File: src/rtl/coef_ram_loader.sv
// coef_ram_loader: parses framed host bytes into coefficient RAM writes and
// DSP parameter updates, checking framing, length, checksum and byte timeout.
module coef_ram_loader #(
  parameter int         TIMEOUT_CYCLES = 1000000,
  parameter logic [3:0] NFREQ_RST      = 4'd0,
  parameter logic [4:0] NQUANT_RST     = 5'd18
) (
  input  logic       clock,
  input  logic       reset,
  input  logic [7:0] rx_data,
  input  logic       rx_valid,
  output logic [6:0] RAM_coefs_wr_addr,
  output logic [7:0] RAM_coefs_datain,
  output logic       RAM_coefs_wen,
  output logic [3:0] Nfreq,
  output logic [4:0] Nquant,
  output logic       busy,
  output logic       done,
  output logic       error,
  output logic [1:0] err_code
);

  localparam logic [2:0] IDLE = 3'd0;
  localparam logic [2:0] CMD  = 3'd1;
  localparam logic [2:0] LEN  = 3'd2;
  localparam logic [2:0] ADDR = 3'd3;
  localparam logic [2:0] DATA = 3'd4;
  localparam logic [2:0] PF   = 3'd5;
  localparam logic [2:0] PQ   = 3'd6;
  localparam logic [2:0] CSUM = 3'd7;

  localparam logic [7:0] SYNC_BYTE = 8'hA5;
  localparam logic [7:0] CMD_COEF  = 8'h01;
  localparam logic [7:0] CMD_PARAM = 8'h02;

  localparam logic [1:0] ERR_NONE    = 2'd0;
  localparam logic [1:0] ERR_CSUM    = 2'd1;
  localparam logic [1:0] ERR_FIELD   = 2'd2;
  localparam logic [1:0] ERR_TIMEOUT = 2'd3;

  localparam int              CNT_W    = $clog2(TIMEOUT_CYCLES + 1);
  localparam logic [CNT_W-1:0] CNT_LAST = CNT_W'(TIMEOUT_CYCLES - 1);

  logic [2:0]       r_state;
  logic [7:0]       r_xor;
  logic [7:0]       r_remain;
  logic [6:0]       r_ptr;
  logic [3:0]       r_fShadow;
  logic [4:0]       r_qShadow;
  logic             r_isParam;
  logic [CNT_W-1:0] r_toCnt;

  logic [6:0] r_wrAddr;
  logic [7:0] r_datain;
  logic       r_wen;
  logic [3:0] r_nfreq;
  logic [4:0] r_nquant;
  logic       r_busy;
  logic       r_done;
  logic       r_error;
  logic [1:0] r_errCode;

  logic w_timeout;
  logic w_lenOk;

  // A received byte always beats an expiring timer in the same cycle.
  assign w_timeout = (r_state != IDLE) && !rx_valid && (r_toCnt == CNT_LAST);
  // Lengths 1..128 are legal; 0 would be a zero-byte load.
  assign w_lenOk   = (rx_data != 8'd0) && (rx_data <= 8'd128);

  // Frame parser, timeout supervisor and all registered outputs.
  always_ff @(posedge clock) begin
    if (reset) begin
      r_state   <= IDLE;
      r_xor     <= 8'd0;
      r_remain  <= 8'd0;
      r_ptr     <= 7'd0;
      r_fShadow <= 4'd0;
      r_qShadow <= 5'd0;
      r_isParam <= 1'b0;
      r_toCnt   <= '0;
      r_wrAddr  <= 7'd0;
      r_datain  <= 8'd0;
      r_wen     <= 1'b0;
      r_nfreq   <= NFREQ_RST;
      r_nquant  <= NQUANT_RST;
      r_busy    <= 1'b0;
      r_done    <= 1'b0;
      r_error   <= 1'b0;
      r_errCode <= ERR_NONE;
    end else begin
      r_wen   <= 1'b0;
      r_done  <= 1'b0;
      r_error <= 1'b0;

      if (rx_valid || (r_state == IDLE)) begin
        r_toCnt <= '0;
      end else begin
        r_toCnt <= r_toCnt + CNT_W'(1);
      end

      if (w_timeout) begin
        r_error   <= 1'b1;
        r_errCode <= ERR_TIMEOUT;
        r_busy    <= 1'b0;
        r_state   <= IDLE;
      end else if (rx_valid) begin
        if ((r_state != IDLE) && (r_state != CSUM)) begin
          r_xor <= r_xor ^ rx_data;
        end
        case (r_state)
          IDLE: begin
            if (rx_data == SYNC_BYTE) begin
              r_state   <= CMD;
              r_busy    <= 1'b1;
              r_errCode <= ERR_NONE;
              r_xor     <= 8'd0;
            end
          end
          CMD: begin
            if (rx_data == CMD_COEF) begin
              r_isParam <= 1'b0;
              r_state   <= LEN;
            end else if (rx_data == CMD_PARAM) begin
              r_isParam <= 1'b1;
              r_state   <= PF;
            end else begin
              r_error   <= 1'b1;
              r_errCode <= ERR_FIELD;
              r_busy    <= 1'b0;
              r_state   <= IDLE;
            end
          end
          LEN: begin
            if (w_lenOk) begin
              r_remain <= rx_data;
              r_state  <= ADDR;
            end else begin
              r_error   <= 1'b1;
              r_errCode <= ERR_FIELD;
              r_busy    <= 1'b0;
              r_state   <= IDLE;
            end
          end
          ADDR: begin
            r_ptr   <= rx_data[6:0];
            r_state <= DATA;
          end
          DATA: begin
            r_wen    <= 1'b1;
            r_wrAddr <= r_ptr;
            r_datain <= rx_data;
            r_ptr    <= r_ptr + 7'd1;
            r_remain <= r_remain - 8'd1;
            if (r_remain == 8'd1) begin
              r_state <= CSUM;
            end
          end
          PF: begin
            r_fShadow <= rx_data[3:0];
            if (rx_data[7:4] == 4'd0) begin
              r_state <= PQ;
            end else begin
              r_error   <= 1'b1;
              r_errCode <= ERR_FIELD;
              r_busy    <= 1'b0;
              r_state   <= IDLE;
            end
          end
          PQ: begin
            r_qShadow <= rx_data[4:0];
            if (rx_data <= 8'd18) begin
              r_state <= CSUM;
            end else begin
              r_error   <= 1'b1;
              r_errCode <= ERR_FIELD;
              r_busy    <= 1'b0;
              r_state   <= IDLE;
            end
          end
          CSUM: begin
            r_busy  <= 1'b0;
            r_state <= IDLE;
            if (rx_data == r_xor) begin
              r_done <= 1'b1;
              if (r_isParam) begin
                r_nfreq  <= r_fShadow;
                r_nquant <= r_qShadow;
              end
            end else begin
              r_error   <= 1'b1;
              r_errCode <= ERR_CSUM;
            end
          end
          default: begin
            r_state <= IDLE;
            r_busy  <= 1'b0;
          end
        endcase
      end
    end
  end

  assign RAM_coefs_wr_addr = r_wrAddr;
  assign RAM_coefs_datain  = r_datain;
  assign RAM_coefs_wen     = r_wen;
  assign Nfreq             = r_nfreq;
  assign Nquant            = r_nquant;
  assign busy              = r_busy;
  assign done              = r_done;
  assign error             = r_error;
  assign err_code          = r_errCode;

endmodule

File: config.mk
export PLATFORM = asap7
export DESIGN_NAME = coef_ram_loader
export DESIGN_NICKNAME = d
export VERILOG_FILES = /design/src/rtl/coef_ram_loader.sv
export SDC_FILE = /design/constraint.sdc
export NUM_CORES = 1
export LEC_CHECK = 0
export BUFFER_PORTS_ARGS = -buffer_cell BUFx2_ASAP7_75t_R
export CAP_MARGIN = 20
export CORE_MARGIN = 1
export CORE_UTILIZATION = 55
export CORNER = BC
export CTS_CLUSTER_DIAMETER = 10
export CTS_CLUSTER_SIZE = 25
export DETAILED_ROUTE_END_ITERATION = 6
export GPL_ROUTABILITY_DRIVEN = 1
export MAX_ROUTING_LAYER = M5
export PLACE_DENSITY = 0.87
export RECOVER_POWER = 25
export SLEW_MARGIN = 20
export SYNTH_ARGS = -nofsm -noshare
export SYNTH_HDL_FRONTEND = slang
export SYNTH_SLANG_ARGS = --single-unit
File: constraint.sdc
# times in ps, capacitances in fF
create_clock -name clock -period 260 [get_ports clock]
set_input_delay 26 -clock clock [delete_from_list [all_inputs] [get_ports clock]]
set_output_delay 26 -clock clock [all_outputs]
set_load 10 [all_outputs]
Word level (Yosys, flattened, before mapping)
Cells that the tools add are included.

Register bits: 86. Memory bits (read-only): 0. Input port bits: 11. Output and inout port bits: 30. Latch bits: 0. Memory bits (writable): 0. Logic and storage cells: 130. Memories kept: 0.

Bitwise gates (word level): 4. Multiply operators: 0. Div/mod/pow operators: 0. Magnitude comparators: 2. Add/sub/neg operators: 3. Mux-type cells: 44. Equality and inequality tests: 29. Shift operators: 0. Reductions and logical operators: 31.

Operators with widths (count): 8-bit two-way mux (4); 3-bit one-hot mux with 8 select lines (1); 3-bit inequality test, second input constant (7); 20-bit by 1-bit adder with 20-bit output, second input constant (1); 20-bit equality test, second input constant (1); 2-bit two-way mux (10); 1-bit two-way mux (18); 3-bit two-way mux (6); 8-bit by 1-bit equality test with 1-bit output, second input constant (2); 8-bit one-hot mux with 2 select lines (1); 3-bit AND reduction (5); 2-bit inequality test, second input constant (7); 7-bit one-hot mux with 2 select lines (1); 3-bit equality test, second input constant (4); 2-bit one-hot mux with 6 select lines (1); 9-bit AND reduction (1); 8-bit by 2-bit equality test with 1-bit output, second input constant (1); 8-bit equality test (1); 8-bit equality test, second input constant (1); 8-bit by 5-bit <= comparator with 1-bit output, second input constant (1); 8-bit <= comparator, second input constant (1); 4-bit AND reduction (2); 8-bit AND reduction (1); 2-bit nonzero test (4); 24 further kinds (31).

Depth between registers and ports, before layout
Gate-level depths: netlist of run 1.

Depth after elaboration: 6. Gate-level depth with buffers: 9. Gate-level depth less buffers: 6.

Worst setup path before layout of run 1
No wires, ideal clock.

Path type: flip-flop to flip-flop. From: register r_toCnt[0]. To: register r_toCnt[15]. Library setup time: 15.0 ps. Clock period less this slack: 226.6 ps. Cell stages (with the launch flop): 7. Arrival time: 211.5 ps. Path buffers: 0. Slack: 33.4 ps. Required time: 245.0 ps. Cells stage by stage: DFFHQNx1 -> OR5x1 -> OR4x1 -> OR2x2 -> OR3x1 -> XOR2x2 -> AND2x2.

Cells in the longest elaborated chain, start to end: 1.

Ends and longest elaborated chain: start, declared (RTL line 51) `logic [CNT_W-1:0] r_toCnt;`; start signal, assigned (RTL line 99) `r_toCnt <= r_toCnt + CNT_W'(1);`; 20-bit by 1-bit adder with 20-bit output (RTL line 99).

No other way between the ends. A chain may end at the register's enable or synchronous reset.

Worst setup path after layout of run 1
Same ends and word-level chain as after synthesis.

==> flow_summary.yaml, run 1 <==
route:
  via_per_inst: 7.35
  drt_iter0_markers: 109
  num_vias: 4569
  wire_per_inst_um: 1.86
  drc_errors: 0
  wirelength_mm: 1.16
  ant_nets: 0
  drtPass1Iterations: 4
timing:
  hold_violations: 0
  setup_viol: 0
  tightestPinTransition_ps: 103
  slew_violations: 0
  fin_crit_sh_pct: 89.9
  maxSlewHeadroom_pct: 67.7
  final.setup.tns_ps: 0
  finalCriticalPeriod_ps: 234
  grt_setup_unrepaired: "false"
  fmax_mhz: 4280
  finClkSkew_ps: 3.20
min_path:
  hp-class: "in2reg"
global_routing:
  grt_pass1_wl_mm: 1.95
  grt_pass1_vias: 4265
  grt.total_usage_pct: 11.5
  grt_max_degree: 49
  overflow: 0
placement:
  gp_congestion: 0.664
  port_buffers: 40
  dp_hpwl_um: 832
critical_path:
  cp_data_arrival_time_ps: 275
  crit_type: "reg2reg"
  setup.worst_path.start_class: "flip-flop"
  reg2reg_setup_slack_ps: 26
  crit_required_ps: 301
  critPathCaptureType: "flip-flop"
  path_max_fanout: 5
logic_synthesis:
  synth_top_cells_by_area: "DFFHQNx1 (39%), NAND2x1 (6.8%), OA211x2 (6.5%)"
  yosys.cell_count.top_type: "DFFHQNx1"
  synth_area_um2: 64.8
  yosysWarnings: 1
  syn-num-nets: 520
  netlist-cell-type-count: 35
  synth_xor_area_share_pct: 3.74
  yosys.area.top_type: "DFFHQNx1"
  synth_top_area_share_pct: 38.7
  ys_top_cells_by_count: "DFFHQNx1 (86), INVx1 (53), NAND2x1 (50), AND3x1 (45), OA211x2 (36)"
  synth_compound_area_share_pct: 22.7
  netlist_instances: 509
  syn_area_per_cell_um2: 0.127
  synth_seq_cells: 86
  yosys.area_share.simple_pct: 27.2
  async_reset_ff_share_pct: 0
  synth_adder_area_share_pct: 0
  ys_seq_area_share_pct: 38.7
  synth_flop_cell: "DFFHQNx1"
  synth_comb_area_leader: "simple AND/OR/NAND/NOR gates"
power:
  power.leakage_nw: 46.2
  irDropWorstVdd_mv: 12.7
  power_density_nw_per_um2: 27700
  p_total_mw: 1.97
cts:
  cts_root_buf: "BUFx4"
  cts_setup_buffers: 0
  cts_hold_buf: 1
  clkSinkCount: 86
  cts_tree: "built"
  clockBufferDepth: 2
  path_clk_slew_ps: 21
  numCtsBuffers: 9
  cts-htree-levels: 3
  cts_resized: 0
  insertion_delay_ps: 48
final_layout:
  n_antenna_cell: 0
  layout-drive-gt1-share_pct: 31.6
  area_delta_synth_final_pct: 9.54
  nets: 550
floorplanning:
  die_area_um2: 165
  fp.dieH_um: 12.9
  io-pin-count: 41
  row_count: 39
  core_area_um2: 114
  die_x_um: 12.9
  initial_core_util_pct: 57.0
flow_run:
  maxCapViolCount: 0
status:
  status: "finished clean"
-- power by group --
| group | leakage, nW | total (mW) | switching [mW] | internal (mW) |
|---|---|---|---|---|
| Combinational | 29.9 | 0.835 | 0.492 | 0.343 |
| Sequential | 14.1 | 0.701 | 0.0612 | 0.640 |
| Clock | 2.28 | 0.430 | 0.185 | 0.245 |
| Total | 46.2 | 1.97 | 0.738 | 1.23 |
-- stage by stage --
step	hold WS [ps]	instances	cell area, µm²	setup slack, ps	utilization [%]
3_5_place_dp	42.3	605	68.1	24.9	59.9
2_1_floorplan	36.3	509	64.8	33.4	-
5_1_grt	9.39	622	71.0	19.2	62.4
6_report	10.6	622	71.0	26.3	62.4
4_1_cts	9.12	622	71.0	27.3	62.4
3_3_place_gp	41.7	605	68.1	28.8	59.9
-- layer usage --
layer	part of all wire, %	GRT usage [%]	vias to the layer above	routed length [µm]
M1	-	-	1834	-
M2	36	20.6	2385	418
M3	50	18.0	307	578
M4	11	1.76	43	126
M5	3.0	2.72	0	35
M6	0	-	0	0
M7	0	-	-	0
-- placed cells by master (no fill, tap or decap), types with 2 or more instances in the layout --
master    count
BUFx12        2
NOR2x1        9
AND4x1        7
BUFx2        41
AOI21x1      17
OR5x1         7
AO22x1        3
OA21x2       20
AND3x1       45
NAND2x1      50
DFFHQNx1     86
XOR2x2        5
INVx1        53
AOI211x1      2
BUFx4         9
XNOR2x2       9
AO21x1       31
OR4x1        14
AO211x2       2
OR3x1        22
AO32x1        3
OR2x2        11
OAI21x1      16
AND5x1        3
AND2x2       19
BUFx24        2
BUFx3         9
OA211x2      36
-- logic make-up after synthesis --
family          count (synthesis)
xor+xnor                       15
simple gates                  192
compound gates                132
flops                          86
buf+inv                        84
-- registers in the layout, indices dropped and copies added (netlist names), 2 cells and up --
name	cells
RAM_coefs_datain	8
r_state	3
r_toCnt	20
err_code	2
RAM_coefs_wr_addr	7
r_qShadow	5
Nquant	5
r_fShadow	4
r_xor	8
r_ptr	7
Nfreq	4
r_remain	8
-- area by class of cell --
class | instances | area (µm²)
Clock buffer | 13 | 2.26
Clock inverter | 3 | 0.496
Fill cell | 571 | 42.8
Inverter | 53 | 2.32
Multi-Input combinational cell | 339 | 34.8
Sequential cell | 86 | 25.1
Tap cell | 78 | 2.27
Timing Repair Buffer | 50 | 3.78
-- path summary, 6_finish.rpt --
check / start / end / cells after the start
min: rx_valid / done / 3
max: r_toCnt[0] / r_toCnt[15] / 6
min reg2reg: RAM_coefs_wr_addr[0] / RAM_coefs_wr_addr[0] / 1
max reg2reg: r_toCnt[0] / r_toCnt[15] / 6
-- worst max-delay path, cell delays in order (launching register included) --
cell and delay, ps:
DFFHQNx1 51, OR5x1 43, OR4x1 37, OR2x2 24, OR3x1 29, XOR2x2 27
AND2x2 14
No activity file was read; power rests on OpenSTA's default activity.
==> inputs of run 2 (changes only) <==
--- a/config.mk
+++ b/config.mk
@@ -16,7 +16,7 @@
 export GPL_ROUTABILITY_DRIVEN = 1
 export MAX_ROUTING_LAYER = M5
 export PLACE_DENSITY = 0.87
-export RECOVER_POWER = 25
+export RECOVER_POWER = 100
 export SLEW_MARGIN = 20
 export SYNTH_ARGS = -nofsm -noshare
 export SYNTH_HDL_FRONTEND = slang
==> run 2 against run 1 <==
Net effect: flip-flop and latch count unchanged; die area unchanged; combinational power decreased by 0.8%; register-to-register slack about the same; final area decreased by 0.16%; setup slack about the same; final cell count unchanged; routed wire length unchanged; largest cell class unchanged; largest power group unchanged; maximum frequency about the same; critical path type unchanged; count of clock-buffer cells in the layout unchanged; sequential power about the same; critical path depth unchanged.
==> flow_summary.yaml, run 2 (synthesis results as in run 1) <==
cts:
  clkSinkCount: 86
  cts-htree-levels: 3
  path_clk_slew_ps: 21
  insertion_delay_ps: 48
  cts_root_buf: "BUFx4"
  cts_tree: "built"
  clockBufferDepth: 2
  numCtsBuffers: 9
floorplanning:
  initial_core_util_pct: 57.0
  die_area_um2: 165
  die_x_um: 12.9
  io-pin-count: 41
  core_area_um2: 114
  row_count: 39
  fp.dieH_um: 12.9
route:
  drtPass1Iterations: 4
  drt_iter0_markers: 104
  wire_per_inst_um: 1.86
  via_per_inst: 7.34
  wirelength_mm: 1.16
  drc_errors: 0
  num_vias: 4564
  ant_nets: 0
power:
  p_sw_mw: 0.738
  irDropWorstVdd_mv: 12.3
  internal-power_mw: 1.22
  power_density_nw_per_um2: 27700
  power.leakage_nw: 45.9
  power_frac_clock_pct: 22.0
  seqPwrFrac_pct: 35.8
  p_total_mw: 1.96
  combPwrFrac_pct: 42.3
  switching_share_pct: 37.7
timing:
  final.setup.tns_ps: 0
  slew_violations: 0
  tightestPinTransition_ps: 103
  finalCriticalPeriod_ps: 234
  grt_setup_unrepaired: "false"
  finClkSkew_ps: 3.22
  fmax_mhz: 4280
  maxSlewHeadroom_pct: 67.7
  hold_violations: 0
  fin_crit_sh_pct: 89.9
  setup_viol: 0
placement:
  dp_hpwl_um: 832
  gp_congestion: 0.664
  port_buffers: 40
final_layout:
  regMostFlops: "r_toCnt"
  final_common_cell: "DFFHQNx1"
  most-common-layout-cells: "DFFHQNx1 (86), INVx1 (53), NAND2x1 (50), BUFx2 (48), AND3x1 (46)"
  multi_input_area_um2: 34.7
  nets: 550
  layout-drive-gt1-share_pct: 31.4
  seqCellArea_um2: 25.1
  fill_cells: 573
  largest_register_ffs: 20
  n_antenna_cell: 0
  area_delta_synth_final_pct: 9.36
critical_path:
  crit_slowest_cell: "DFFHQNx1"
  crit-reg2reg-launch: "r_toCnt[0]"
  cp_top_family: "simple AND/OR/NAND/NOR gates"
  crit_type: "reg2reg"
  path_buf_inv: 0
  reg2regPathDepth: 6
  cp_data_arrival_time_ps: 274
  rr_endpoint: "r_toCnt[15]"
  critPathCaptureType: "flip-flop"
  reg2reg_setup_slack_ps: 26
  path_max_fanout: 5
  setup.worst_path.start_class: "flip-flop"
  path_cells: "OR5x1 > OR4x1 > OR2x2 > OR3x1 > XOR2x2 > AND2x2"
  critPathMaxStageDelay_ps: 51
  crit_required_ps: 301
global_routing:
  grt_pass1_wl_mm: 1.95
  grt.total_usage_pct: 11.5
  grt_pass1_vias: 4265
  overflow: 0
  grt_max_degree: 49
min_path:
  hold_path_end: "done"
  min-delay-start: "rx_valid"
  hp-class: "in2reg"
  whs_path_depth: 3
flow_run:
  maxCapViolCount: 0
status:
  status: "finished clean"
==> run 2: power groups by stage <==
stage               Clock (mW)  Sequential [mW]  Combinational, mW
finish                   0.430            0.701              0.828
global placement             0            0.720              0.817
global route             0.450            0.706              0.860
detailed placement           0            0.723              0.826
floorplan                    0            0.718              0.739
CTS                      0.435            0.701              0.831
==> run 2: what timing repair did <==
| item | 4_1_cts | 5_1_grt |
|---|---|---|
| hold endpoints to repair | 1 | 0 |
| gates resized for setup | 0 | 0 |
| setup buffers | 0 | 0 |
| hold buffers | 1 | 0 |
==> run 2: area by class of cell <==
type,count,area share (%)
clock buffers,13,3.19
clock inverters,3,0.700
inverters,53,3.27
multi-input cells,339,49.0
flip-flops and latches,86,35.4
well taps,78,3.21
repair buffers,50,5.19
==> run 2: worst max path at each step <==
stage               start          end  slack [ps]  cells after the start
5_1_grt        r_toCnt[0]  r_toCnt[15]          19                      6
3_3_place_gp   r_toCnt[0]  r_toCnt[15]          29                      6
3_5_place_dp   r_toCnt[0]  r_toCnt[15]          25                      6
2_1_floorplan  r_toCnt[0]  r_toCnt[15]          33                      6
4_1_cts        r_toCnt[0]  r_toCnt[15]          27                      6
6_report       r_toCnt[0]  r_toCnt[15]          26                      6
==> run 2: metal layers <==
layer	GRT usage, %	up-vias	share of wire [%]	routed length, µm
M1	-	1834	-	-
M2	20.6	2389	36	419
M3	18.0	305	50	581
M4	1.76	36	11	123
M5	2.72	0	2.9	34
M6	-	0	0	0
M7	-	-	0	0
==> run 2: worst reg2reg max path: stages (launching register included) <==
cell      delay (ps)
DFFHQNx1          51
OR5x1             43
OR4x1             37
OR2x2             24
OR3x1             29
XOR2x2            27
AND2x2            14
==> run 2: metrics by stage <==
stage / area (µm²) / setup WS, ps / util (%) / cells / hold WS, ps
after floorplan: 64.8 / 33.4 / - / 509 / 36.3
after global placement: 68.1 / 28.8 / 59.9 / 605 / 41.7
after detailed placement: 68.1 / 24.9 / 59.9 / 605 / 42.3
after CTS: 71.0 / 27.3 / 62.4 / 622 / 9.12
after global routing: 70.8 / 19.1 / 62.3 / 622 / 9.39
final: 70.8 / 26.3 / 62.3 / 622 / 10.8
==> inputs of run 3 (changes only) <==
--- a/config.mk
+++ b/config.mk
@@ -8,14 +8,14 @@
 export BUFFER_PORTS_ARGS = -buffer_cell BUFx2_ASAP7_75t_R
 export CAP_MARGIN = 20
 export CORE_MARGIN = 1
-export CORE_UTILIZATION = 55
+export CORE_UTILIZATION = 50
 export CORNER = BC
 export CTS_CLUSTER_DIAMETER = 10
 export CTS_CLUSTER_SIZE = 25
 export DETAILED_ROUTE_END_ITERATION = 6
 export GPL_ROUTABILITY_DRIVEN = 1
 export MAX_ROUTING_LAYER = M5
-export PLACE_DENSITY = 0.87
+export PLACE_DENSITY = 0.81
 export RECOVER_POWER = 100
 export SLEW_MARGIN = 20
 export SYNTH_ARGS = -nofsm -noshare
==> run 3 against run 2 <==
Net effect: utilization decreased by 6.0 points; final cell count increased by 0.80%; flip-flop and latch count unchanged; count of clock-buffer cells in the layout increased by 3.
==> flow_summary.yaml, run 3 (synthesis results as in run 1) <==
status:
  status: "finished clean"
route:
  wirelength_mm: 1.15
  drc_errors: 0
  wire_per_inst_um: 1.83
  num_vias: 4548
  via_per_inst: 7.25
  drtPass1Iterations: 4
  ant_nets: 0
  drt_iter0_markers: 145
final_layout:
  fin_util_pct: 56.3
  regMostFlops: "r_toCnt"
  most-common-layout-cells: "DFFHQNx1 (86), INVx1 (53), NAND2x1 (50), BUFx2 (49), AND3x1 (46)"
  area_delta_synth_final_pct: 9.12
  largest_register_ffs: 20
  nets: 551
  layout-drive-gt1-share_pct: 31.6
  n_antenna_cell: 0
  final_common_cell: "DFFHQNx1"
cts:
  insertion_delay_ps: 48
  cts_tree: "built"
  cts_setup_buffers: 0
  cts_hold_buf: 0
  numCtsBuffers: 9
  path_clk_slew_ps: 19
  cts-htree-levels: 3
  cts_resized: 0
  clkSinkCount: 86
  cts_root_buf: "BUFx4"
  clockBufferDepth: 2
timing:
  hold_ws_ps: 3.08
  slew_violations: 0
  grt_setup_unrepaired: "false"
  fin_crit_sh_pct: 89.2
  tightestPinTransition_ps: 107
  maxSlewHeadroom_pct: 66.7
  setup_viol: 0
  finalCriticalPeriod_ps: 232
  fmax_mhz: 4310
  hold_violations: 0
  finClkSkew_ps: 3.35
  final.setup.tns_ps: 0
power:
  p_total_mw: 1.94
  internal-power_mw: 1.22
  irDropWorstVdd_mv: 7.70
  power_density_nw_per_um2: 27400
  switching_share_pct: 37.1
  power_frac_clock_pct: 20.8
  power.leakage_nw: 45.9
  p_sw_mw: 0.719
  seqPwrFrac_pct: 36.6
  combPwrFrac_pct: 42.6
placement:
  gp_congestion: 0.637
  port_buffers: 40
  dp_hpwl_um: 819
floorplanning:
  io-pin-count: 41
  row_count: 41
  die_x_um: 13.4
  initial_core_util_pct: 51.6
  die_area_um2: 179
  core_area_um2: 126
  fp.dieH_um: 13.4
critical_path:
  critPathMaxStageDelay_ps: 48
  path_max_fanout: 5
  path_buf_inv: 0
  critPathCaptureType: "flip-flop"
  cp_top_family: "simple AND/OR/NAND/NOR gates"
  crit_type: "reg2reg"
  crit_slowest_cell: "DFFHQNx1"
  cp_data_arrival_time_ps: 272
  path_cells: "OR5x1 > OR4x1 > OR2x2 > OR3x1 > XOR2x2 > AND2x2"
  crit_required_ps: 300
  setup.worst_path.start_class: "flip-flop"
flow_run:
  maxCapViolCount: 0
global_routing:
  overflow: 0
  grt_pass1_vias: 4078
  grt_pass1_wl_mm: 1.89
  grt.total_usage_pct: 10.5
  grt_max_degree: 49
min_path:
  hp-class: "in2reg"
## run 3: power by group through the flow
stage / registers (mW) / logic [mW] / clock network (mW)
floorplan: 0.718 / 0.739 / 0
global placement: 0.728 / 0.822 / 0
detailed placement: 0.730 / 0.829 / 0
CTS: 0.709 / 0.832 / 0.408
global route: 0.713 / 0.856 / 0.422
finish: 0.710 / 0.827 / 0.403
## run 3: stage by stage
stage | setup WS (ps) | instance area, µm² | cells
CTS | 28.7 | 70.8 | 627
global placement | 29.8 | 68.5 | 611
global route | 22.5 | 70.7 | 627
floorplan | 33.4 | 64.8 | 509
detailed placement | 26.7 | 68.5 | 611
finish | 28.0 | 70.7 | 627
## run 3: routing by layer
layer	wire, µm	track usage [%]	vias to the layer above	share of wire, %
M7	0	-	-	0
M6	0	-	0	0
M5	28	2.68	0	2.4
M4	100	2.59	36	8.7
M3	558	15.6	224	49
M2	457	18.7	2453	40
M1	-	-	1835	-
## run 3: path summary, 6_finish.rpt
| path | start | depth (start not counted) | endpoint | slack (ps) |
|---|---|---|---|---|
| setup reg to reg | r_toCnt[1] | 6 | r_toCnt[15] | 28 |
| hold / removal | reset | 2 | r_remain[1] | 3 |
| hold reg to reg | RAM_coefs_wr_addr[0] | 1 | RAM_coefs_wr_addr[0] | 40 |
| setup / recovery | r_toCnt[1] | 6 | r_toCnt[15] | 28 |
## run 3: layout make-up
cell class | instances | area [µm²]
clock buffer | 16 | 2.36
fill | 645 | 54.9
inverter | 53 | 2.32
multi-input combinational | 339 | 34.7
sequential | 86 | 25.1
tap | 82 | 2.39
timing repair buffer | 51 | 3.79
